[src/rtl/sram_arbiter.sv]
// sram_arbiter: shares one Wishbone-style SRAM controller port between the
// instruction-fetch master (m0) and the data master (m1). It forwards one
// registered transaction at a time, returns a single-cycle registered ack
// (with read data) to the granted master, and terminates a transaction with
// an error ack if the controller never completes it.
module sram_arbiter #(
  parameter int PRIORITY_MODE = 0,  // 0: round-robin on a tie, 1: m0 always wins
  parameter int TIMEOUT       = 8   // BUSY cycles before a forced error ack (4..255)
) (
  input  logic        clk,
  input  logic        rst,

  input  logic        m0_stb,
  input  logic [31:0] m0_addr,
  input  logic [3:0]  m0_we,
  input  logic [31:0] m0_din,
  output logic [31:0] m0_dout,
  output logic        m0_ack,
  output logic        m0_err,

  input  logic        m1_stb,
  input  logic [31:0] m1_addr,
  input  logic [3:0]  m1_we,
  input  logic [31:0] m1_din,
  output logic [31:0] m1_dout,
  output logic        m1_ack,
  output logic        m1_err,

  output logic        s_stb,
  output logic [31:0] s_addr,
  output logic [3:0]  s_we,
  output logic [31:0] s_din,
  input  logic [47:0] s_dout,
  input  logic        s_nak
);

  typedef enum logic [1:0] {
    IDLE  = 2'd0,
    ISSUE = 2'd1,
    BUSY  = 2'd2,
    ACK   = 2'd3
  } state_t;

  // Watchdog terminal count: the last BUSY cycle before the forced ack.
  localparam logic [7:0] WDOG_LAST = 8'(TIMEOUT - 1);

  state_t     state;
  logic       grant;       // master owning the current transaction (0: m0, 1: m1)
  logic       last_grant;  // master granted most recently, drives the round-robin tie-break
  logic       nak_seen;    // controller has signalled it is working on the access
  logic [7:0] wdog;        // cycles spent in BUSY

  logic       any_req;
  logic       pick;

  // Upper controller data bits carry nothing the masters can use.
  logic       unused_dout_hi;
  assign unused_dout_hi = ^s_dout[47:32];

  // Winner selection among the current requests; only consumed in IDLE.
  always_comb begin
    any_req = m0_stb | m1_stb;
    pick    = 1'b0;
    if (m0_stb && m1_stb) begin
      pick = (PRIORITY_MODE == 1) ? 1'b0 : ~last_grant;
    end else if (m1_stb) begin
      pick = 1'b1;
    end
  end

  // Transaction sequencer: grant, issue, wait for completion or watchdog, ack.
  always_ff @(posedge clk) begin
    if (rst) begin
      state      <= IDLE;
      grant      <= 1'b0;
      last_grant <= 1'b1;
      nak_seen   <= 1'b0;
      wdog       <= 8'd0;
      s_stb      <= 1'b0;
      s_addr     <= 32'd0;
      s_we       <= 4'd0;
      s_din      <= 32'd0;
      m0_ack     <= 1'b0;
      m1_ack     <= 1'b0;
      m0_err     <= 1'b0;
      m1_err     <= 1'b0;
      m0_dout    <= 32'd0;
      m1_dout    <= 32'd0;
    end else begin
      // ack/err are single-cycle strobes; they are only raised on entry to ACK.
      m0_ack <= 1'b0;
      m1_ack <= 1'b0;
      m0_err <= 1'b0;
      m1_err <= 1'b0;

      case (state)
        IDLE: begin
          if (any_req) begin
            grant      <= pick;
            last_grant <= pick;
            s_addr     <= pick ? m1_addr : m0_addr;
            s_we       <= pick ? m1_we   : m0_we;
            s_din      <= pick ? m1_din  : m0_din;
            s_stb      <= 1'b1;
            state      <= ISSUE;
          end
        end

        ISSUE: begin
          // The controller takes the request in this single strobe cycle.
          s_stb    <= 1'b0;
          nak_seen <= 1'b0;
          wdog     <= 8'd0;
          state    <= BUSY;
        end

        BUSY: begin
          wdog <= wdog + 8'd1;
          if (s_nak) begin
            nak_seen <= 1'b1;
          end
          // Completion is the falling edge of nak; it wins over a same-cycle timeout.
          if (!s_nak && nak_seen) begin
            if (grant) begin
              m1_ack <= 1'b1;
              if (s_we == 4'd0) begin
                m1_dout <= s_dout[31:0];
              end
            end else begin
              m0_ack <= 1'b1;
              if (s_we == 4'd0) begin
                m0_dout <= s_dout[31:0];
              end
            end
            state <= ACK;
          end else if (wdog == WDOG_LAST) begin
            if (grant) begin
              m1_ack <= 1'b1;
              m1_err <= 1'b1;
            end else begin
              m0_ack <= 1'b1;
              m0_err <= 1'b1;
            end
            state <= ACK;
          end
        end

        ACK: begin
          // Requests are not sampled here; a held stb is seen again in IDLE.
          state <= IDLE;
        end

        default: begin
          state <= IDLE;
        end
      endcase
    end
  end

endmodule
[config.mk]
export PLATFORM = asap7
export DESIGN_NAME = sram_arbiter
export DESIGN_NICKNAME = d
export VERILOG_FILES = /design/src/rtl/sram_arbiter.sv
export SDC_FILE = /design/constraint.sdc
export NUM_CORES = 1
export LEC_CHECK = 0
export CELL_PAD_IN_SITES_DETAIL_PLACEMENT = 1
export CELL_PAD_IN_SITES_GLOBAL_PLACEMENT = 1
export CORE_MARGIN = 1
export CORE_UTILIZATION = 40
export CORNER = TC
export DETAILED_ROUTE_END_ITERATION = 16
export DONT_BUFFER_PORTS = 1
export GPL_TIMING_DRIVEN = 0
export HOLD_SLACK_MARGIN = 10.0
export PLACE_DENSITY_LB_ADDON = 0.25
export SLEW_MARGIN = 15
export SYNTH_ARGS = -nofsm -noshare
export SYNTH_HDL_FRONTEND = slang
export SYNTH_SLANG_ARGS = --single-unit
[constraint.sdc]
# times in ps, capacitances in fF
create_clock -name clk -period 580 [get_ports clk]
set_input_delay 58 -clock clk [delete_from_list [all_inputs] [get_ports clk]]
set_output_delay 58 -clock clk [all_outputs]
set_load 1 [all_outputs]
Yosys cells after proc, flatten, opt, wreduce, memory -nomap -nowiden. Index checks and enable logic that the tools add are counted.

Flip-flop bits (word level): 150. Output and inout port bits: 137.

Add/sub/neg operators: 1. Eq/ne operators: 7. Muxes and demuxes: 20. Bitwise operators: 4. Reduce and logical (&&, ||, !) cells: 15.

Operators by type and width (number): 32-bit 2-to-1 mux (2); 8-bit one-hot mux with 2 select lines (1); 1-bit 2-to-1 mux (10); 8-bit by 1-bit adder with 8-bit output (second input constant) (1); 8-bit by 3-bit equality test with 1-bit output (second input constant) (1); 2-bit one-hot mux with 4 select lines (1); 2-bit AND reduction (4); 4-bit AND reduction (2); 2-bit 2-to-1 mux (3); 2-bit equality test (second input constant) (2); 4-bit zero test (1); 4-bit 2-to-1 mux (1); 2-bit inequality test (second input constant) (2); 1-bit one-hot mux with 2 select lines (2); 2-bit nonzero test (2); 3-bit inequality test (second input constant) (1); 1-bit NOT (3); 3-bit OR reduction (1); 2-bit by 1-bit equality test with 1-bit output (second input constant) (1); 1-bit logical AND (2); 2-bit zero test (1); 2-bit OR reduction (1); 1-bit zero test (1); 1-bit OR (1).

Longest topological paths before layout. Gate-level depths: netlist (run 1).

Depth after elaboration: 4. Mapped depth: 7. Depth with buffers taken out: 4.

Worst setup path after synthesis (run 1). No wires, ideal clock.

Path type: reg-to-reg. From: reg s_we[2]. To: reg m1_dout[3]. Arrival: 208.4 ps. Data required time: 559.9 ps. Setup slack: 351.5 ps. Stages on the path, launching flop included: 6. Period minus slack after synthesis: 228.5 ps. Path through: DFFHQNx1 -> AND4x2 -> AND5x2 -> BUFx6f -> OR2x2 -> OA211x2.

Cells in the longest elaborated chain, start to end: 2.

Ends and longest elaborated chain: start: declaration (RTL line 31) `output logic [3:0] s_we,`; start signal: assignment (RTL line 102) `s_we <= pick ? m1_we : m0_we;`; 4-bit zero test (RTL line 126) `if (s_we == 4'd0) begin`; 4-bit AND reduction (no line); end signal: assignment (RTL line 127) `m1_dout <= s_dout[31:0];`; end: declaration (RTL line 25) `output logic [31:0] m1_dout,`.

No other way between the ends. A chain may end at the register's enable or synchronous reset.

Worst setup path in the final report (run 1).
From: reg state[1]. To: reg s_addr[24].

Cells in the longest elaborated chain, start to end: 2.

Ends and longest elaborated chain: start: declaration (RTL line 47) `state_t state;`; start signal: assignment (RTL line 74) `state <= IDLE;`; start signal: assignment (RTL line 105) `state <= ISSUE;`; start signal: assignment (RTL line 114) `state <= BUSY;`; 2-bit zero test (RTL line 96) `case (state)`; 2-bit AND reduction (no line); end signal: assignment (RTL line 101) `s_addr <= pick ? m1_addr : m0_addr;`; end: declaration (RTL line 30) `output logic [31:0] s_addr,`.

No other way between the ends.

==> results.ini, run 1 <==
[floorplanning]
core_um2=255
die_w_um=18.0
dieArea_um2=325
start_util_pct=40.4
die_y_um=18.0
io_pins=326
rows=59

[worst_setup_path]
crit_family=buffers and inverters
crit_type=reg2reg
cp_slowest_cell=DFFHQNx1
cp_data_required_time_ps=650
slowest_delay_ps=53
path_buf_inv=4
path_cells=BUFx6f, OA21x2, NAND2x1, BUFx3, BUFx3, AO21x1, OA21x2, BUFx2
arrival_ps=340
crit_fanout=10
crit_path_end_kind=flop
start_kind=flop

[finish]
nets=1284
syn2layout_area_growth_pct=25.5
fillCellCount=1819
drive_gt1_share_pct=57.0
antennaDiodeCount=0
utilization_pct=50.7

[pwr]
p_leak_uw=0.126
p_per_area_nw_per_um2=6730
combPwrFrac_pct=22.2
peakVddDrop_mv=2.44
power.internal_uw=645
clkPwrFrac_pct=37.5
power_uw=869
seqPwrFrac_pct=40.3
p_sw_uw=224
switching_share_pct=25.8

[sta]
finalClockSkew_ps=4.83
fmax_ghz=3.70
rsz0062_at_grt=no
min_period_ps=270
maxSlewHeadroom_pct=79.9
worst_pin_slew_ps=64.2
finalMaxSlewViolations=0
finalCritPeriodShare_pct=46.5
hold_violations=0
setup_viol=0
holdWs_ps=14.2
fin_setup_tns_ps=0

[clocking]
cts_buffers=17
cts-resized-gates=0
cts-root-buf=BUFx4
clk_latency_ps=83
cts_tree=done
path_clk_slew_ps=16
cts_sinks=150
htree_levels=4
cts_max_path_buffers=2

[global_routing]
grt_max_degree=17
grt_remaining_overflow=0
grt_pass1_wl_um=4410
grt_use_total_pct=10.7
grt_pass1_vias=8314

[detailed_routing]
wl_m3_um=1310
drt_pass1_iterations=4
antenna_left=0
dr_total_vias=8213
wire_per_inst_um=2.42
wirelength_m2_um=1100
drt_wl_total_um=2970
detail_route.vias_per_cell=6.72
drtIter0Drc=128
dr_wl_m4_um=398
route.detailed.drc=0

[yosys]
ys_types=28
synth_area_um2=103
synth_top_area_share_pct=42.5
yosys_warnings=1
synth.largest_area_cell=DFFHQNx1
synth-seq-area-share_pct=42.5
synth_area_per_cell_um2=0.121
synthesis.nets=1038
ys_ff_latch=150
synth.area.top_cells=DFFHQNx1 43%, OA21x2 14%, AO21x1 8.2%
synthCells=849

[placed_design]
place_congestion=0.570
io_buffers=0
hpwl_um=2060

[hold_path]
min_path_type=in2reg

[run_status]
outcome=completed

[job]
maxCapViolCount=0

[worst register-to-register path, stage by stage (launching register included)]
cell	delay, ps
DFFHQNx1	53
BUFx6f	26
OA21x2	23
NAND2x1	25
BUFx3	38
BUFx3	32
AO21x1	23
OA21x2	20
BUFx2	18
[cell usage in the layout, fill, tap and decap left out, types with 2 or more instances in the layout]
master,n
INVx3,3
NOR2x1,5
INVx2,2
AND5x1,4
AND2x2,74
BUFx2,269
OR2x2,44
OAI21x1,2
AND4x1,4
BUFx3,9
INVx1,161
AO21x1,96
OA21x2,142
BUFx24,3
DFFHQNx1,150
BUFx10,19
AND5x2,2
NAND2x1,10
OA211x2,46
AOI21x1,26
AND3x1,6
CKINVDCx5p33,2
BUFx6f,9
OR4x2,2
OR3x1,6
[layout make-up]
type,instances,area (µm²),share of cell area (%)
buffer,60,5.16,4.00
clock buffer,23,5.29,4.10
clock inverter,6,0.962,0.745
inverter,163,7.16,5.54
multi-input combinational,476,46.8,36.3
sequential,150,43.7,33.9
tap,118,3.44,2.66
timing repair buffer,227,16.5,12.8
[synth_stat cells, drive strengths merged]
master and instances:
AO21 96, NAND2 10, OA211 46, NOR3 1, DFFHQN 150, XNOR2 1, AND5 6, INV 163
BUF 60, OR4 3, AND3 6, NOR2 5, AND2 74, OR3 6, AOI21 26, OR2 44
AO22 1, OR5 1, OA21 142, AND4 5, NAND3 1, OAI21 2
[flip-flops by register name, summed over array words and instances (netlist names)]
name / flops
s_addr: 32
s_din: 32
s_stb: 1
m0_err: 1
m0_dout: 32
state: 2
grant: 1
nak_seen: 1
m0_ack: 1
s_we: 4
m1_ack: 1
last_grant: 1
m1_dout: 32
wdog: 8
m1_err: 1
[metal layers]
metal  vias to the layer above  track usage (%)  share of wire [%]
M1                        3235                -                  -
M2                        4293             22.1                 37
M3                         538             20.3                 44
M4                         143             6.20                 13
M5                           4             3.91                5.3
M6                           0            0.631               0.30
M7                           -                0                  0
[worst paths after layout]
path | depth (start not counted) | endpoint | slack [ps] | startpoint
hold reg to reg | 1 | m0_dout[6] | 53 | m0_dout[6]
setup / recovery | 8 | s_addr[24] | 310 | state[1]
hold / removal | 4 | m1_dout[7] | 14 | s_dout[7]
setup reg to reg | 8 | s_addr[24] | 310 | state[1]
[stage by stage]
step / setup slack [ps] / cells / instance area [µm²]
final: 310 / 1223 / 129
after global placement: 327 / 967 / 106
after CTS: 309 / 1197 / 127
after floorplan: 352 / 849 / 103
after detailed placement: 325 / 967 / 106
after global routing: 296 / 1223 / 129
[power by group through the flow]
stage / registers (µW) / clock network (µW) / logic (µW)
final: 350 / 326 / 193
after global routing: 351 / 338 / 202
after CTS: 350 / 330 / 186
after detailed placement: 360 / 0 / 153
after global placement: 360 / 0 / 153
after floorplan: 359 / 0 / 135
[cells by family (layout without fill, tap and decap cells)]
family	count (synthesis)	count (layout)	share of synthesized area [%]
AOI/OAI and AO/OA	313	313	30.8
buffers and inverters	223	479	12.0
and+or+nand+nor	162	162	14.6
DFF	150	150	42.5
xor gates and xnor gates	1	1	0.156
[what timing repair did]
item	4_1_cts	5_1_grt
hold endpoints to repair	136	16
hold buffers	201	26
setup buffers	0	0
No activity file was read; power rests on OpenSTA's default activity.
==> run 2, diff against run 1 <==
- clock period: 580 -> 270 ps (I/O delays scaled with it)
==> run 2 against run 1 <==
  * The flow now finishes with violations (negative hold slack)
  * Sequential power is 120% higher
  * Maximum frequency is 1.5% higher
  * Count of clock-buffer cells in the layout stayed put
  * Worst setup slack worse by 310 ps
  * Critical path depth is 2 lower
  * Die area stayed put
  * Critical endpoint is now s_addr[12]
==> results.ini, run 2 (synthesized netlist as in run 1, its figures left out) <==
[clocking]
cts_max_path_buffers=2  ; unchanged
cts_tree=done  ; unchanged
cts_setup_buffers=0  ; unchanged
path_clk_slew_ps=18  ; was 16 ps
cts_sinks=150  ; unchanged
cts-root-buf=BUFx4  ; unchanged
htree_levels=4  ; unchanged
cts_buffers=17  ; unchanged
clk_latency_ps=84  ; was 83 ps

[sta]
holdWs_ps=-16.6  ; was 14.2 ps
fmax_ghz=3.76  ; was 3.70 GHz
fin_setup_tns_ps=0  ; unchanged
hold_violations=10  ; was 0
finalCritPeriodShare_pct=98.5  ; was 46.5%
min_period_ps=266  ; was 270 ps
worst_pin_slew_ps=64.7  ; was 64.2 ps
finalClockSkew_ps=5.37  ; was 4.83 ps
finalMaxSlewViolations=0  ; unchanged
maxSlewHeadroom_pct=79.8  ; was 79.9%
setup_viol=0  ; unchanged

[floorplanning]
core_um2=255  ; unchanged
start_util_pct=40.4  ; unchanged
die_w_um=18.0  ; unchanged
die_y_um=18.0  ; unchanged
dieArea_um2=325  ; unchanged
io_pins=326  ; unchanged
rows=59  ; unchanged

[finish]
mostFrequentLayoutCell=BUFx2  ; unchanged
antennaDiodeCount=0  ; unchanged
utilization_pct=56.9  ; was 50.7%
syn2layout_area_growth_pct=40.7  ; was 25.5%
drive_gt1_share_pct=64.0  ; was 57.0%
nets=1497  ; was 1,284
layout_common_cells=480 x BUFx2, 161 x INVx1, 150 x DFFHQNx1  ; was 269 x BUFx2, 161 x INVx1, 150 x DFFHQNx1
stdcell_area_um2=145  ; was 129 µm²
final_cells=1436  ; was 1,223

[pwr]
power.internal_uw=1420  ; was 645 µW
p_leak_uw=0.142  ; was 0.126 µW
p_sw_uw=504  ; was 224 µW
power_uw=1930  ; was 869 µW
peakVddDrop_mv=6.13  ; was 2.44 mV
seqPwrFrac_pct=39.2  ; was 40.3%
clkPwrFrac_pct=36.3  ; was 37.5%
p_per_area_nw_per_um2=13300  ; was 6730 nW/µm²
combPwrFrac_pct=24.6  ; was 22.2%
switching_share_pct=26.2  ; was 25.8%

[global_routing]
grt_use_total_pct=10.9  ; was 10.7%
grt_max_degree=17  ; unchanged
grt_remaining_overflow=0  ; unchanged
grt_pass1_wl_um=4470  ; was 4410 µm
grt_pass1_vias=8223  ; was 8,314

[placed_design]
hpwl_um=2060  ; unchanged
io_buffers=0  ; unchanged
place_congestion=0.570  ; unchanged
post_dp_cell_area_um2=106  ; unchanged
place_inst=967  ; unchanged

[detailed_routing]
wl_m3_um=1650  ; was 1310 µm
dr_total_vias=9601  ; was 8,213
antenna_left=0  ; unchanged
drtIter0Drc=144  ; was 128
dr_wl_m4_um=471  ; was 398 µm
wirelength_m2_um=1230  ; was 1100 µm
route.detailed.drc=0  ; unchanged
drt_wl_total_um=3540  ; was 2970 µm
drt_pass1_iterations=4  ; unchanged
detail_route.vias_per_cell=6.69  ; was 6.72
wire_per_inst_um=2.46  ; was 2.42 µm

[worst_setup_path]
crit_type=reg2reg  ; unchanged
arrival_ps=336  ; was 340 ps
regToRegStartpoint=last_grant  ; was state[1]
crit_path_end=s_addr[12]  ; was s_addr[24]
crit_path_end_kind=flop  ; unchanged
reg2reg_slack_ps=4  ; was 310 ps
rr_worst_depth=6  ; was 8
timing.rr.end=s_addr[12]  ; was s_addr[24]
slowest_delay_ps=67  ; was 53 ps
crit_start=last_grant  ; was state[1]
path_common_cell=BUFx2
path_cells=OA21x2, BUFx2, BUFx2, AND2x2, BUFx2, OA21x2  ; was BUFx6f, OA21x2, NAND2x1, BUFx3, BUFx3, AO21x1, OA21x2, BUFx2
cp_data_required_time_ps=340  ; was 650 ps
cp_slowest_cell=DFFHQNx1  ; unchanged
crit_fanout=10  ; unchanged
start_kind=flop  ; unchanged

[run_status]
outcome=finished with violations  ; was completed
violations=negative hold slack

[job]
maxCapViolCount=0  ; unchanged

[hold_path]
min_path_type=in2reg  ; unchanged

-- run 2: critical path, delay by kind of cell, from the launching register on --
family / cells / cell delay [ps]
buffers and inverters: 3 / 96
and+or+nand+nor: 1 / 27
AOI/OAI and AO/OA: 2 / 62
DFF: 1 / 67
-- run 2: power by group through the flow --
stage	sequential [µW]	combinational, µW	clock, µW
2_1_floorplan	772	290	0
3_3_place_gp	774	329	0
3_5_place_dp	774	329	0
4_1_cts	753	375	708
5_1_grt	755	493	725
6_report	754	473	699
-- run 2: final cells by class --
class / instances / area [µm²]
clock inverters: 6 / 0.962
fillers: 1973 / 110
flip-flops and latches: 150 / 43.7
multi-input cells: 476 / 46.8
clock buffers: 23 / 5.29
plain buffers: 60 / 5.25
repair buffers: 440 / 32.1
well taps: 118 / 3.44
inverters: 163 / 7.17
-- run 2: through the flow --
stage,setup WS [ps],hold WS [ps]
global route,-1.34,-21.8
global placement,16.6,46.5
detailed placement,15.3,46.7
finish,4.07,-16.6
floorplan,41.5,46.4
CTS,5.66,-35.5
-- run 2: per-layer routing --
metal / vias to the layer above / track usage (%) / part of all wire (%)
M7: - / 0 / 0
M1: 3661 / - / -
M6: 0 / 0 / 0
M2: 5055 / 21.8 / 35
M4: 168 / 7.36 / 13
M3: 717 / 20.8 / 47
M5: 0 / 4.00 / 5.1
-- run 2: worst min-delay path by stage --
| stage | start | slack [ps] | endpoint | depth (start not counted) |
|---|---|---|---|---|
| finish | m0_addr[24] | -17 | s_addr[24] | 3 |
| detailed placement | s_dout[11] | 47 | m0_dout[11] | 1 |
| CTS | m0_din[3] | -36 | s_din[3] | 2 |
| floorplan | s_dout[0] | 46 | m0_dout[0] | 1 |
| global placement | s_dout[28] | 47 | m0_dout[28] | 1 |
| global route | m0_addr[24] | -22 | s_addr[24] | 3 |
-- run 2: repair_timing --
| item | 4_1_cts | 5_1_grt |
|---|---|---|
| hold endpoints to repair | 144 | 90 |
| gates resized for setup | 0 | 6 |
| setup endpoints to repair | 0 | 12 |
| hold buffers | 200 | 240 |
==> run 3, diff against run 2 <==
- clock period: 270 -> 220 ps (I/O delays scaled with it)
==> run 3 against run 2 <==
  * The flow finishes with violations (negative hold slack, negative setup slack)
  * Global-route usage barely moved
  * Power increased by 32%
  * First-iteration DRC count decreased by 41%
  * Critical path type unchanged
  * Largest power group unchanged
  * Highest routed layer unchanged
==> results.ini, run 3 (synthesized netlist as in run 1, its figures left out) <==
[floorplanning]
dieArea_um2=325  ; unchanged
die_y_um=18.0  ; unchanged
rows=59  ; unchanged
io_pins=326  ; unchanged
die_w_um=18.0  ; unchanged
core_um2=255  ; unchanged
start_util_pct=40.4  ; unchanged

[clocking]
cts_tree=done  ; unchanged
cts_buffers=17  ; unchanged
cts_max_path_buffers=2  ; unchanged
clk_latency_ps=86  ; was 84 ps
htree_levels=4  ; unchanged
path_clk_slew_ps=22  ; was 18 ps
cts-root-buf=BUFx4  ; unchanged
cts_sinks=150  ; unchanged

[global_routing]
grt_pass1_vias=8362  ; was 8,223
grt_max_degree=17  ; unchanged
grt_use_total_pct=10.9  ; about the same
grt_pass1_wl_um=4490  ; was 4470 µm
grt_remaining_overflow=0  ; unchanged

[sta]
hold_violations=50  ; was 10
finalClockSkew_ps=6.53  ; was 5.37 ps
min_period_ps=244  ; was 266 ps
holdWs_ps=-22.6  ; was -16.6 ps
rsz0062_at_grt=yes
worst_pin_slew_ps=61.6  ; was 64.7 ps
maxSlewHeadroom_pct=80.8  ; was 79.8%
fin_setup_tns_ps=-1653  ; was 0 ps
finalCritPeriodShare_pct=111  ; was 98.5%
setup_viol=135  ; was 0
fmax_ghz=4.09  ; was 3.76 GHz
final.setup.worst_slack_ps=-24.4  ; was 4.07 ps
finalMaxSlewViolations=0  ; unchanged

[worst_setup_path]
rr_worst_depth=5  ; was 6
arrival_ps=323  ; was 336 ps
crit_type=reg2reg  ; unchanged
crit_path_end_kind=flop  ; unchanged
timing.rr.end=m1_dout[13]  ; was s_addr[12]
crit_fanout=10  ; unchanged
start_kind=flop  ; unchanged
cp_data_required_time_ps=298  ; was 340 ps
reg2reg_slack_ps=-24  ; was 4 ps
regToRegStartpoint=s_we[1]  ; was last_grant

[detailed_routing]
drt_wl_total_um=3860  ; was 3540 µm
dr_total_vias=10200  ; was 9,601
antenna_left=0  ; unchanged
drt_pass1_iterations=4  ; unchanged
route.detailed.drc=0  ; unchanged
wire_per_inst_um=2.59  ; was 2.46 µm
drtIter0Drc=85  ; was 144
detail_route.vias_per_cell=6.83  ; was 6.69

[pwr]
p_sw_uw=700  ; was 504 µW
p_leak_uw=0.153  ; was 0.142 µW
seqPwrFrac_pct=36.4  ; was 39.2%
clkPwrFrac_pct=36.1  ; was 36.3%
combPwrFrac_pct=27.5  ; was 24.6%
switching_share_pct=27.5  ; was 26.2%
peakVddDrop_mv=7.51  ; was 6.13 mV
power_uw=2540  ; was 1930 µW
p_per_area_nw_per_um2=16500  ; was 13,300 nW/µm²
power.internal_uw=1840  ; was 1420 µW

[hold_path]
hold_start=m0_din[8]  ; was m0_addr[24]
min_path_type=in2reg  ; unchanged
worstHoldPathCells=3  ; unchanged
hold_end=s_din[8]  ; was s_addr[24]

[finish]
drive_gt1_share_pct=65.8  ; was 64.0%
mostFrequentLayoutCell=BUFx2  ; unchanged
nets=1548  ; was 1,497
syn2layout_area_growth_pct=49.4  ; was 40.7%
layout_common_cells=480 x BUFx2, 159 x INVx1, 148 x DFFHQNx1  ; was 480 x BUFx2, 161 x INVx1, 150 x DFFHQNx1
antennaDiodeCount=0  ; unchanged
final_cells=1490  ; was 1,436

[run_status]
violations=negative hold slack, negative setup slack  ; was negative hold slack
outcome=finished with violations  ; unchanged

[job]
maxCapViolCount=0  ; unchanged

[placed_design]
place_congestion=0.564  ; was 0.570
place_inst=967  ; unchanged
dp_slack_ps=-27.2  ; was 15.3 ps
hpwl_um=2040  ; was 2060 µm
io_buffers=0  ; unchanged

run 3: cell types whose count changed in the layout (fill, tap and decap cells not counted), moves of 6 or more:
cell / before / now
BUFx6f: 10 / 31
BUFx12f: 0 / 15
BUFx3: 9 / 23
INVx6: 0 / 6
run 3: metal layers:
metal	global-route usage, %	up-vias	wire length (µm)	share of wire [%]
M1	-	3766	-	-
M2	23.1	5405	1310	34
M3	19.8	840	1860	48
M4	7.06	170	511	13
M5	4.08	0	188	4.9
M6	0	0	0	0
M7	0	-	0	0
run 3: worst max path at each step:
stage	from	to	slack [ps]	depth (start not counted)
final	s_we[1]	m1_dout[13]	-24	5
after global routing	s_we[3]	m1_dout[13]	-34	5
after CTS	s_we[3]	m1_dout[3]	-28	5
after detailed placement	last_grant	s_addr[12]	-27	5
after global placement	last_grant	s_addr[16]	-26	5
after floorplan	s_we[2]	m0_dout[13]	-5	5
run 3: power by group through the flow:
stage | Sequential (µW) | Clock (µW) | Combinational [µW]
global route | 926 | 945 | 720
floorplan | 948 | 0 | 360
CTS | 921 | 924 | 508
global placement | 950 | 0 | 409
finish | 925 | 919 | 699
detailed placement | 951 | 0 | 410
run 3: through the flow:
step	instance area (µm²)	util (%)	hold slack, ps
2_1_floorplan	103	-	41.4
3_3_place_gp	107	41.9	41.5
3_5_place_dp	107	41.9	41.7
4_1_cts	130	51.2	-42.1
5_1_grt	154	60.4	-27.0
6_report	154	60.4	-22.6
run 3: cell type report:
| type | count | area (µm²) |
|---|---|---|
| multi-input combinational | 476 | 47.0 |
| clock buffer | 23 | 5.29 |
| timing repair buffer | 492 | 38.0 |
| clock inverter | 9 | 1.27 |
| inverter | 163 | 7.22 |
| buffer | 59 | 7.68 |
| fill | 1980 | 101 |
| sequential | 150 | 43.8 |
| tap | 118 | 3.44 |
run 3: worst max-delay path, cell delays in order, from the launching register on:
cell	delay, ps
DFFHQNx1	56
AND4x2	46
INVx2	10
OR4x2	60
BUFx6f	29
OA211x2	33
run 3: what timing repair did:
item                       4_1_cts  5_1_grt
cloned                           1       13
pin swaps                       14       41
setup endpoints to repair      142      136
hold buffers                   204      250
hold endpoints to repair       146      112
setup buffers                   16        8
gates resized for setup         24       71
